**src/rtl/imem_boot_loader.sv**
```systemverilog
// Byte-stream boot loader: 16-bit word count header, then LSB-first 32-bit words written to imem from address 0.
// Write strobe one cycle after a word's 4th byte; never backpressures mid-stream; core released RESET_HOLD cycles after last write.
module imem_boot_loader #(
   parameter int ADDR_W     = 8,
   parameter int DEPTH      = 256,
   parameter int RESET_HOLD = 4
) (
   input  logic              clock,
   input  logic              rst,
   input  logic              in_valid,
   input  logic [7:0]        in_data,
   output logic              in_ready,
   output logic              imem_we,
   output logic [ADDR_W-1:0] imem_addr,
   output logic [31:0]       imem_wdata,
   output logic              core_rst,
   output logic              done,
   output logic              err
);

   typedef enum logic [2:0] {
      LEN_LO,
      LEN_HI,
      DATA,
      HOLD,
      RUN,
      ERR
   } state_t;

   localparam int                HOLD_W    = (RESET_HOLD > 1) ? $clog2(RESET_HOLD) : 1;
   localparam logic [HOLD_W-1:0] HOLD_LAST = HOLD_W'(RESET_HOLD - 1);
   localparam logic [16:0]       DEPTH_L   = 17'(DEPTH);

   state_t              state;
   state_t              state_nxt;
   logic [15:0]         len_q;
   logic [23:0]         word_buf;
   logic [1:0]          byte_cnt;
   logic [ADDR_W:0]     word_cnt;
   logic [HOLD_W-1:0]   hold_cnt;
   logic                xfer;
   logic                word_fire;
   logic [16:0]         len_full;
   logic [16:0]         word_cnt_ext;

   // Full header value as it completes in LEN_HI (high byte still on the bus).
   assign len_full     = {1'b0, in_data, len_q[7:0]};
   assign word_cnt_ext = 17'(word_cnt);
   assign xfer         = in_valid & in_ready;
   assign word_fire    = xfer && (state == DATA) && (byte_cnt == 2'd3);

   always_comb begin
      state_nxt = state;
      in_ready  = 1'b0;
      case (state)
         LEN_LO: begin
            in_ready = 1'b1;
            if (in_valid) state_nxt = LEN_HI;
         end
         LEN_HI: begin
            in_ready = 1'b1;
            if (in_valid) begin
               if (len_full == 17'd0)
                  state_nxt = HOLD;
               else if (len_full > DEPTH_L)
                  state_nxt = ERR;
               else
                  state_nxt = DATA;
            end
         end
         DATA: begin
            in_ready = 1'b1;
            if (in_valid && (byte_cnt == 2'd3) && (word_cnt_ext + 17'd1 == {1'b0, len_q}))
               state_nxt = HOLD;
         end
         HOLD: begin
            if (hold_cnt == HOLD_LAST) state_nxt = RUN;
         end
         RUN:     state_nxt = RUN;
         ERR:     state_nxt = ERR;
         default: state_nxt = LEN_LO;
      endcase
      if (rst) in_ready = 1'b0;
   end

   always_ff @(posedge clock) begin
      if (rst) begin
         state      <= LEN_LO;
         len_q      <= 16'd0;
         word_buf   <= 24'd0;
         byte_cnt   <= 2'd0;
         word_cnt   <= '0;
         hold_cnt   <= '0;
         imem_we    <= 1'b0;
         imem_addr  <= '0;
         imem_wdata <= 32'd0;
         core_rst   <= 1'b1;
         done       <= 1'b0;
         err        <= 1'b0;
      end else begin
         state   <= state_nxt;
         imem_we <= word_fire;

         if (xfer && (state == LEN_LO)) len_q[7:0]  <= in_data;
         if (xfer && (state == LEN_HI)) len_q[15:8] <= in_data;

         if (xfer && (state == DATA)) begin
            byte_cnt <= byte_cnt + 2'd1;
            case (byte_cnt)
               2'd0:    word_buf[7:0]   <= in_data;
               2'd1:    word_buf[15:8]  <= in_data;
               2'd2:    word_buf[23:16] <= in_data;
               default: ;
            endcase
         end

         // Fourth byte bypasses the buffer so the word lands one cycle after it.
         if (word_fire) begin
            imem_wdata <= {in_data, word_buf};
            imem_addr  <= word_cnt[ADDR_W-1:0];
            word_cnt   <= word_cnt + 1'b1;
         end

         hold_cnt <= (state == HOLD) ? hold_cnt + 1'b1 : '0;
         core_rst <= (state_nxt != RUN);
         done     <= (state_nxt == RUN);
         err      <= (state_nxt == ERR);
      end
   end

endmodule

```
**config.mk**
```make
export PLATFORM = asap7
export DESIGN_NAME = imem_boot_loader
export DESIGN_NICKNAME = d
export VERILOG_FILES = /design/src/rtl/imem_boot_loader.sv
export SDC_FILE = /design/constraint.sdc
export NUM_CORES = 1
export LEC_CHECK = 0
export ABC_AREA = 1
export BUFFER_PORTS_ARGS = -buffer_cell BUFx2_ASAP7_75t_R
export CAP_MARGIN = 20
export CORE_ASPECT_RATIO = 1.2
export CORE_MARGIN = 1.2
export CORE_UTILIZATION = 45
export CORNER = BC
export CTS_CLUSTER_SIZE = 25
export DETAILED_ROUTE_END_ITERATION = 8
export GPL_TIMING_DRIVEN = 0
export PLACE_DENSITY = 0.68
export SYNTH_ARGS = -nofsm -noshare
export SYNTH_HDL_FRONTEND = slang
export SYNTH_SLANG_ARGS = --single-unit
export TNS_END_PERCENT = 30
```
**constraint.sdc**
```tcl
# times in ps, capacitances in fF
create_clock -name clock -period 190 [get_ports clock]
set_input_delay 28.5 -clock clock [delete_from_list [all_inputs] [get_ports clock]]
set_output_delay 28.5 -clock clock [all_outputs]
set_load 0.5 [all_outputs]
```
-- After elaboration in Yosys (flattened, before gate mapping)
Cells that the tools add are included.
- eq/ne operators: 13
- add/sub/neg operators: 4
- muxes and demuxes: 9
- reductions and logical operators: 14
- bitwise logic cells: 2
- magnitude comparators: 1
- operators by type and width (cell ; number):
    two-way mux 3 bit ; 6
    case mux 3 bit (6 select lines) ; 1
    zero test 17 bit ; 1
    == test 10 x 16 -> 1 bit ; 1
    greater-than comparator 16 x 9 -> 1 bit (second input constant) ; 1
    == test 3 bit (second input constant) ; 4
    adder 9 x 1 -> 10 bit (second input constant) ; 1
    adder 9 x 1 -> 9 bit (second input constant) ; 1
    == test 2 bit (second input constant) ; 3
    == test 3 x 2 -> 1 bit (second input constant) ; 2
    logical AND 1 bit ; 6
    AND reduction 2 bit ; 3
    adder 2 x 1 -> 2 bit (second input constant) ; 2
    == test 3 x 1 -> 1 bit (second input constant) ; 1
    zero test 3 bit ; 1
    inequality test 3 bit (second input constant) ; 1
    OR reduction 3 bit ; 1
    == test 2 x 1 -> 1 bit (second input constant) ; 1
    zero test 2 bit ; 1
    two-way mux 1 bit ; 2
    OR reduction 2 bit ; 1
    AND 1 bit ; 1
    inverter 1 bit ; 1
- output and inout port bits: 45
- input port bits: 11
- bits in registers: 100

-- Depth between registers and ports, before layout
Gate-level depths: netlist of run 1.
- depth after elaboration: 7
- mapped depth: 11

-- Worst setup path before layout of run 1
No wires, ideal clock.
- path type: register to register
- start: register word_cnt[4]
- end: register core_rst
- arrival: 191.7 ps
- setup time: 15.3 ps
- data required time: 174.7 ps
- path slack: -17.1 ps
- path buffers: 0
- stages on the path, launching flop included: 9
- cell sequence: DFFHQNx1 > INVx1 > NAND3x1 > XOR2x1 > XOR2x2 > NAND2x1 > NOR2x2 > AOI21x1 > NAND2x2
- cells in the longest elaborated chain, start to end: 6
- ends and longest elaborated chain (what ; RTL line ; RTL):
    start: declaration ; 39 ; logic [ADDR_W:0] word_cnt;
    start signal: assignment ; 121 ; word_cnt <= word_cnt + 1'b1;
    adder 9 x 1 -> 10 bit ; 73 ; if (in_valid && (byte_cnt == 2'd3) && (word_cnt_ext + 17'd1 == {1'b0, len_q}))
    == test 10 x 16 -> 1 bit ; 73 ;
    logical AND 1 bit ; 73 ;
    two-way mux 3 bit ; 73 ;
    case mux 3 bit (6 select lines) ; 55 ; case (state)
    inequality test 3 bit ; 125 ; core_rst <= (state_nxt != RUN);
    end signal: assignment ; 125 ;
    end: declaration ; 16 ; output logic core_rst,
Every way passes these cells.
A chain may end at the register's enable or synchronous reset.

-- Final worst setup path of run 1
- start: register word_cnt[1]
- end: register done
- cells in the longest elaborated chain, start to end: 6
- ends and longest elaborated chain (what ; RTL line ; RTL):
    adder 9 x 1 -> 10 bit ; 73 ;
    == test 10 x 16 -> 1 bit ; 73 ;
    logical AND 1 bit ; 73 ;
    two-way mux 3 bit ; 73 ;
    case mux 3 bit (6 select lines) ; 55 ;
    == test 3 bit ; 126 ; done <= (state_nxt == RUN);
    end signal: assignment ; 126 ;
    end: declaration ; 17 ; output logic done,
Every way passes these cells.

==> results of run 1 <==
## placed cells by master, fill, tap and decap left out, types with 9 or more instances in the layout
cell	instances
XOR2x2	9
OA21x2	56
BUFx4	9
INVx1	91
BUFx3	21
DFFHQNx1	97
AO21x1	41
BUFx6f	13
AND3x1	18
OAI21x1	13
BUFx2	71
NAND2x1	60
OA211x2	27
NOR2x1	31
AOI21x1	44
## worst paths after layout
check / startpoint / slack, ps / endpoint
max: word_cnt[1] / -10 / done
min: in_data[7] / 2 / len_q[7]
max reg2reg: word_cnt[1] / -10 / done
min reg2reg: len_q[13] / 35 / len_q[13]
## repair_timing
action / 4_1_cts / 5_1_grt
endpoints found under the hold margin: 3 / 2
endpoints found under the setup margin: 87 / 85
setup buffers: 9 / 10
hold buffers: 2 / 2
pin swaps: 8 / 16
gates cloned: 0 / 4
gates resized for setup: 18 / 32
## critical path, stage by stage, from the launching register on
cell      delay [ps]
DFFHQNx2          48
NOR2x2            18
BUFx3             18
XOR2x2            26
XOR2x2            27
INVx1              8
OAI21x1            7
NOR2x1            12
NAND2x1           10
OAI21x1            9
NOR2x1             8
## power breakdown
| part | total [mW] | internal (mW) | switching, mW |
|---|---|---|---|
| Combinational | 0.165 | 0.0692 | 0.0956 |
| Sequential | 0.818 | 0.804 | 0.0140 |
| Clock | 0.460 | 0.206 | 0.255 |
## registers in the layout, indices dropped and copies added (netlist names)
signal      flops
imem_wdata     32
word_buf       24
state           3
hold_cnt        2
core_rst        1
err             1
imem_we         1
done            1
imem_addr       8
byte_cnt        2
word_cnt        9
len_q          16
## cell families after synthesis
logic type             Yosys count  share of synthesized area [%]
AO/OA/AOI/OAI                  182                           27.3
XOR/XNOR                        12                           2.78
buffers and inverters          129                           9.59
flip-flops                     100                           41.4
AND/OR/NAND/NOR                140                           18.9
## per-layer routing
layer / GRT usage (%) / vias up / share of wire (%)
M7: 0 / - / 0
M4: 2.44 / 40 / 6.8
M2: 16.6 / 2592 / 39
M3: 17.0 / 205 / 52
M6: 0 / 0 / 0
M1: - / 1972 / -
M5: 1.94 / 0 / 2.1
## layout make-up
cell class	instances	area [um^2]	share of cell area, %
Inverter	99	4.49	5.38
Clock inverter	1	0.0729	0.0873
Multi-Input combinational cell	334	35.4	42.4
Sequential cell	100	29.2	35.0
Timing Repair Buffer	79	6.53	7.82
Buffer	29	3.35	4.02
Tap cell	100	2.92	3.49
Clock buffer	12	1.55	1.85
## through the flow
stage	setup slack, ps	std cells	TNS, ps	hold slack (ps)
detailed placement	-29.0	715	-1579	35.6
global route	-17.5	754	-338	0.757
global placement	-27.7	715	-1518	35.6
CTS	-11.7	739	-61.6	0.350
finish	-10.2	754	-98.0	2.27
floorplan	-11.6	563	-141	32.1
==> summary.txt, run 1 <==
Status
  – Status: finished, violations left
  – Violated checks: setup timing

Routing
  – Routed Antenna Nets: 0
  – M3 routed WL: 764 um
  – DRC errors left: 0
  – First-pass iteration count of the detailed router: 2
  – Initial DRC Count: 86
  – DR WL M4: 99 um
  – WL final: 1460 um
  – Drt wl/cell: 1.93 um
  – Via density: 6.38
  – M2 wire length: 564 um
  – Vias post-DR: 4809

Place
  – Port bufs: 52
  – Post-DP HPWL: 1060 um
  – GP Congestion: 0.548
  – Post-DP Area: 77.7 um^2

Timing
  – RSZ-0062 raised after global routing: true
  – Final period util: 105%
  – Fmax achieved: 5.00 GHz
  – Final setup vio count: 23
  – Max-slew violation count: 0
  – Worst Max-Slew Pin Slew: 54.0 ps
  – Setup Skew: 3.17 ps
  – Tmin final: 200 ps
  – Fin. Hold Viols: 0
  – Setup slack after layout: -10.2 ps
  – Rel. slew slack: 83.1%

Clock network
  – Root Driver: BUFx4
  – CTS Buf Count: 9
  – H-tree levels: 3
  – Worst-Skew Late Latency: 50 ps
  – Max clock buf depth: 2
  – Worst-path clk slew: 21 ps
  – Sink Count: 100
  – CTS tree: built

Pwr
  – Peak VDD IR: 4380 uV
  – Overall power: 1.44 mW
  – PwrDens: 17300 nW/um^2
  – Pleak: 57.3 nW

Global routing
  – Total GRT Usage: 7.85%
  – Vias in the first global route: 4612
  – GRT Residual Overflow: 0
  – Largest net degree at the start of global routing: 15
  – First-pass GRT wire length: 2230 um

Floorplan
  – Core area: 153 um^2
  – Initial core utilization: 46.0%
  – Row cnt: 50
  – Die Area: 222 um^2
  – Die H: 16.1 um
  – Num ports: 56
  – Die span in x: 13.8 um

Layout
  – Final core occ: 54.6%
  – Layout area overhead: 18.7%
  – Finished Cell Area: 83.5 um^2
  – Nets: 663
  – Fraction of layout cells with a size suffix above 1: 38.2%
  – ANT cells: 0
  – Fill count: 799

Synthesis
  – Top post-synthesis cells by area: DFFHQNx1 41%, OA21x2 8.1%, NAND2x1 7.8%
  – Syn nets: 574
  – Most frequent cells after synthesis: 100 x DFFHQNx1, 96 x INVx1, 63 x NAND2x1, 56 x OA21x2, 44 x AOI21x1
  – Cell area after synthesis: 70.4 um^2
  – Flops & latches, synth: 100
  – Synth Instances: 563
  – Synth area leader: DFFHQNx1
  – Yosys top cell area share: 41.4%
  – Sequential share of the synthesized area: 41.4%
  – Most frequent cell after synthesis: DFFHQNx1
  – Synth Warn #: 1
  – Mean Syn Cell Area: 0.125 um^2
  – Synth Flop Type: DFFHQNx1
  – FFs w/ async S/R, synth: 0%
  – Yosys cell types: 25

Critical path
  – CP endpoint kind: flip-flop
  – Reg2reg path depth: 10
  – Critical Path AT: 241 ps
  – CP Class: reg2reg
  – Crit path launch type: flip-flop
  – Crit path required time: 231 ps
  – Crit-path max FO: 3

Run
  – Number of max-cap violations: 0

Hold path
  – Hold depth: 2
  – Hold WC Path Type: in2reg
Power figures use the tool's default switching activity.
==> inputs of run 2 (changes only) <==
--- a/config.mk
+++ b/config.mk
@@ -6,16 +6,15 @@
 export NUM_CORES = 1
 export LEC_CHECK = 0
 export ABC_AREA = 1
-export BUFFER_PORTS_ARGS = -buffer_cell BUFx2_ASAP7_75t_R
+export BUFFER_PORTS_ARGS = -buffer_cell BUFx4_ASAP7_75t_R
 export CAP_MARGIN = 20
 export CORE_ASPECT_RATIO = 1.2
 export CORE_MARGIN = 1.2
 export CORE_UTILIZATION = 45
 export CORNER = BC
-export CTS_CLUSTER_SIZE = 25
 export DETAILED_ROUTE_END_ITERATION = 8
 export GPL_TIMING_DRIVEN = 0
-export PLACE_DENSITY = 0.68
+export PLACE_DENSITY = 0.69
 export SYNTH_ARGS = -nofsm -noshare
 export SYNTH_HDL_FRONTEND = slang
 export SYNTH_SLANG_ARGS = --single-unit
==> summary.txt, run 2 (synthesis results as in run 1) <==
Global routing
  – Largest net degree at the start of global routing: 17 (+2)
  – Vias in the first global route: 4763 (+3.3%)
  – First-pass GRT wire length: 2280 um (+1.9%)
  – GRT Residual Overflow: 0 (unchanged)
  – Total GRT Usage: 8.00% (+0.15 points)

Layout
  – Most common cell after layout, fill and taps aside: DFFHQNx1
  – Post-Layout Cell Count: 747 (-0.93%)
  – Fill count: 797 (-0.25%)
  – Layout area overhead: 18.3%
  – Number of flip-flops in the largest register: 32 (unchanged)
  – Nets: 654 (-1.4%)
  – Most frequent cells in the layout: 97 x DFFHQNx1, 91 x INVx1, 61 x BUFx4, 60 x NAND2x1, 56 x OA21x2
  – Reg area: 29.2 um^2 (unchanged)
  – Biggest regs: imem_wdata x32, word_buf x24, len_q x16
  – Top reg by flops: imem_wdata
  – Multi-input gate area: 34.9 um^2 (-1.3%)
  – ANT cells: 0 (unchanged)
  – Fraction of layout cells with a size suffix above 1: 36.6% (-1.6 points)

Routing
  – Routed Antenna Nets: 0 (unchanged)
  – Via density: 6.41 (+0.43%)
  – WL final: 1410 um (-3.2%)
  – First-pass iteration count of the detailed router: 3 (+1)
  – DRC errors left: 0 (unchanged)
  – Drt wl/cell: 1.89 um (-2.3%)
  – Vias post-DR: 4785 (-0.50%)
  – Initial DRC Count: 116 (+35%)

Critical path
  – Crit-path max FO: 8 (+5)
  – Crit path required time: 229 ps (-2 ps)
  – CP endpoint kind: flip-flop
  – Crit path launch type: flip-flop
  – Top cell by count, worst path: NOR2x2
  – Crit-path cells: BUFx6f, NOR2x2, NAND2x2, NOR2x2, AOI21x1, NOR2x1, NOR2x1, NAND2x1, NOR2x2, NAND2x2, AOI21x1
  – CP max stage delay: 42 ps (-6 ps)
  – Critical Path AT: 247 ps (+5 ps)
  – CP Class: reg2reg
  – Cell at the slowest stage of the critical path: DFFHQNx1

Pwr
  – Peak VDD IR: 4600 uV (+4.9%)
  – PwrDens: 17500 nW/um^2 (+1.4%)
  – Overall power: 1.46 mW (+1.1%)
  – Pleak: 56.5 nW (-1.4%)

Timing
  – Max-slew violation count: 0 (unchanged)
  – Fin. Hold Viols: 0 (unchanged)
  – Final period util: 109% (+4.0 points)
  – Rel. slew slack: 81.8% (-1.3 points)
  – Worst Max-Slew Pin Slew: 58.2 ps (+4.23 ps)
  – Final setup vio count: 19 (-17%)
  – Total negative slack: -85.0 ps (+13.0 ps)
  – RSZ-0062 raised after global routing: true
  – Fmax achieved: 4.81 GHz (-3.7%)
  – Setup Skew: 4.49 ps (+1.32 ps)
  – Tmin final: 208 ps (+7.66 ps)
  – Setup slack after layout: -17.8 ps (-7.66 ps)

Clock network
  – Worst-path clk slew: 24 ps (+3 ps)
  – Worst-Skew Late Latency: 51 ps (+2 ps)
  – H-tree levels: 3 (unchanged)
  – CTS Buf Count: 9 (unchanged)
  – Root Driver: BUFx4
  – CTS tree: built
  – Max clock buf depth: 2 (unchanged)
  – Sink Count: 100 (unchanged)

Floorplan
  – Die Area: 222 um^2 (unchanged)
  – Die span in x: 13.8 um (unchanged)
  – Die H: 16.1 um (unchanged)
  – Num ports: 56 (unchanged)
  – Row cnt: 50 (unchanged)
  – Initial core utilization: 46.0% (unchanged)
  – Core area: 153 um^2 (unchanged)

Status
  – Violated checks: setup timing
  – Status: finished, violations left

Run
  – Number of max-cap violations: 0 (unchanged)

Hold path
  – Hold WC Path Type: in2reg

Place
  – Port bufs: 52 (unchanged)
  – Dpl ws: -29.5 ps (-0.512 ps)
  – Inst Count DP: 715 (unchanged)
  – GP Congestion: 0.549 (+0.13%)
  – Post-DP HPWL: 1070 um (+0.61%)
run 2: layer usage:
metal  part of all wire [%]  vias to the layer above  track usage (%)  wire, um
M3                       54                      166             18.0       756
M6                        0                        0                0         0
M5                      3.1                        0             2.82        44
M1                        -                     1956                -         -
M7                        0                        -                0         0
M2                       38                     2607             15.8       543
M4                      4.7                       56             1.87        67
run 2: final cells by class:
cell class                      instances  area share, %
Multi-Input combinational cell        334           41.9
Sequential cell                       100           35.1
Timing Repair Buffer                   69           8.32
Inverter                               99           5.34
Tap cell                              100           3.50
Buffer                                 30           3.48
Clock buffer                           11           1.66
Clock inverter                          4          0.683
run 2: repair_timing:
item | 4_1_cts | 5_1_grt
setup endpoints to repair | 87 | 81
hold buffers | 2 | 1
pin swaps | 11 | 7
setup buffers | 11 | 3
gates resized for setup | 18 | 3
hold endpoints to repair | 3 | 1
run 2: path summary, 6_finish.rpt:
check,start,end,slack (ps),cells after the start
min reg2reg,len_q[13],len_q[13],36,1
max reg2reg,word_cnt[0],state[0],-18,11
min,in_data[7],len_q[7],2,2
max,word_cnt[0],state[0],-18,11
run 2: worst max-delay path: cells and delay by family (launching register included):
family	cells	cell delay, ps
flops	1	42
buf+inv	1	15
simple gates	8	111
compound gates	2	22
run 2: power breakdown:
part           switching (mW)  internal, mW
Sequential             0.0139         0.803
Combinational          0.0940        0.0702
Clock                   0.277         0.200
Total                   0.385          1.07
run 2: stage by stage:
| step | hold slack, ps | utilization, % | instance area (um^2) |
|---|---|---|---|
| 5_1_grt | 0.350 | 54.4 | 83.3 |
| 2_1_floorplan | 32.1 | - | 71.0 |
| 4_1_cts | 0.264 | 54.1 | 82.8 |
| 6_report | 1.79 | 54.4 | 83.3 |
| 3_5_place_dp | 35.7 | 51.7 | 79.2 |
| 3_3_place_gp | 35.7 | 51.7 | 79.2 |
==> inputs of run 3 (changes only) <==
--- a/config.mk
+++ b/config.mk
@@ -15,6 +15,7 @@
 export DETAILED_ROUTE_END_ITERATION = 8
 export GPL_TIMING_DRIVEN = 0
 export PLACE_DENSITY = 0.69
+export SKIP_CTS_REPAIR_TIMING = 1
 export SYNTH_ARGS = -nofsm -noshare
 export SYNTH_HDL_FRONTEND = slang
 export SYNTH_SLANG_ARGS = --single-unit
==> summary.txt, run 3 (synthesis results as in run 1) <==
Place
  – Port bufs: 52 (unchanged)
  – Post-DP HPWL: 1070 um (unchanged)
  – Inst Count DP: 715 (unchanged)
  – Post-DP Area: 79.2 um^2 (unchanged)
  – Dpl ws: -29.5 ps (unchanged)
  – GP Congestion: 0.549 (unchanged)

Layout
  – Top reg by flops: imem_wdata
  – Final core occ: 54.6% (+0.18 points)
  – Nets: 658 (+0.61%)
  – Biggest regs: imem_wdata x32, word_buf x24, len_q x16
  – Most frequent cells in the layout: 97 x DFFHQNx1, 91 x INVx1, 61 x NAND2x1, 61 x BUFx4, 56 x OA21x2
  – Post-Layout Cell Count: 751 (+0.54%)
  – Most common cell after layout, fill and taps aside: DFFHQNx1
  – Number of flip-flops in the largest register: 32 (unchanged)
  – ANT cells: 0 (unchanged)
  – Fraction of layout cells with a size suffix above 1: 37.0% (+0.39 points)
  – Layout area overhead: 18.7%
  – Finished Cell Area: 83.6 um^2 (+0.33%)

Timing
  – Fmax achieved: 4.77 GHz (-0.94%)
  – Rel. slew slack: 81.7% (-0.099 points)
  – Max-slew violation count: 0 (unchanged)
  – Total negative slack: -207 ps (-122 ps)
  – Tmin final: 210 ps (+1.96 ps)
  – Worst Max-Slew Pin Slew: 58.6 ps (+0.316 ps)
  – Final setup vio count: 30 (+11)
  – Fin. Hold Viols: 0 (unchanged)
  – Setup slack after layout: -19.8 ps (-1.96 ps)
  – RSZ-0062 raised after global routing: true
  – Final period util: 110% (+1.0 points)
  – Setup Skew: 4.59 ps (+0.104 ps)

Clock network
  – Worst-path clk slew: 24 ps (about the same)
  – CTS tree: built
  – H-tree levels: 3 (unchanged)
  – Worst-Skew Late Latency: 52 ps (about the same)
  – Root Driver: BUFx4
  – CTS Buf Count: 9 (unchanged)
  – Max clock buf depth: 2 (unchanged)
  – Sink Count: 100 (unchanged)

Floorplan
  – Die span in x: 13.8 um (unchanged)
  – Die H: 16.1 um (unchanged)
  – Row cnt: 50 (unchanged)
  – Initial core utilization: 46.0% (unchanged)
  – Num ports: 56 (unchanged)
  – Core area: 153 um^2 (unchanged)
  – Die Area: 222 um^2 (unchanged)

Pwr
  – PwrDens: 17400 nW/um^2 (-0.49%)
  – Peak VDD IR: 4600 uV (about the same)
  – Pleak: 56.9 nW (+0.75%)

Critical path
  – Crit path launch type: flip-flop
  – CP endpoint kind: flip-flop
  – CP Class: reg2reg
  – Crit-path max FO: 5 (-3)
  – Critical Path AT: 251 ps (+4 ps)
  – Crit path required time: 231 ps (+2 ps)

Routing
  – WL final: 1390 um (-1.3%)
  – Drt wl/cell: 1.85 um (-1.9%)
  – DRC errors left: 0 (unchanged)
  – Routed Antenna Nets: 0 (unchanged)
  – First-pass iteration count of the detailed router: 4 (+1)
  – Initial DRC Count: 128 (+10%)
  – Via density: 6.35 (-0.80%)
  – Vias post-DR: 4772 (-0.27%)

Status
  – Violated checks: setup timing
  – Status: finished, violations left

Hold path
  – Hold WC Path Type: in2reg

Global routing
  – Largest net degree at the start of global routing: 17 (unchanged)
  – GRT Residual Overflow: 0 (unchanged)
  – Vias in the first global route: 4679 (-1.8%)
  – Total GRT Usage: 7.87% (-0.13 points)
  – First-pass GRT wire length: 2240 um (-1.4%)

Run
  – Number of max-cap violations: 0 (unchanged)
## run 3: cell count changes in the layout (fill, tap and decap cells not counted), sizes merged
cell and delta:
BUF +3, NAND2 +1
## run 3: area by class of cell
cell class / instances / area, um^2
Clock buffer: 11 / 1.39
Tap cell: 100 / 2.92
Timing Repair Buffer: 72 / 7.07
Multi-Input combinational cell: 335 / 35.1
Fill cell: 801 / 69.5
Sequential cell: 100 / 29.2
Inverter: 99 / 4.46
Clock inverter: 4 / 0.569
Buffer: 30 / 2.87
## run 3: worst paths after layout
kind / startpoint / slack [ps] / depth (start not counted) / endpoint
min: in_data[4] / 2 / 2 / len_q[4]
max reg2reg: word_cnt[0] / -20 / 10 / core_rst
min reg2reg: len_q[13] / 36 / 1 / len_q[13]
max: word_cnt[0] / -20 / 10 / core_rst
## run 3: power breakdown
| part | total, mW | leakage (nW) | switching [mW] | internal, mW |
|---|---|---|---|---|
| combinational | 0.162 | 38.9 | 0.0932 | 0.0691 |
| sequential | 0.818 | 16.6 | 0.0143 | 0.803 |
| clock | 0.476 | 1.41 | 0.277 | 0.200 |
## run 3: per-layer routing
metal,track usage (%),up-vias,wire length [um]
M1,-,1965,-
M2,15.6,2567,532
M3,17.7,181,738
M4,1.85,59,70
M5,2.82,0,50
M6,0,0,0
M7,0,-,0
## run 3: critical path, cell delays in order (launching register included)
cell and delay (ps):
DFFHQNx1 42, BUFx6f 16, NOR2x2 15, NAND2x1 27, XOR2x2 33, NAND2x1 8
AOI21x1 10, NAND2x1 11, NOR2x2 12, AOI21x1 13, NAND2x2 8
## run 3: metrics by stage
step	hold slack (ps)	power [mW]
final	1.83	1.46
after floorplan	32.1	0.980
after global placement	35.7	1.01
after detailed placement	35.7	1.01
after global routing	0.350	1.49
after CTS	-2.10	1.46
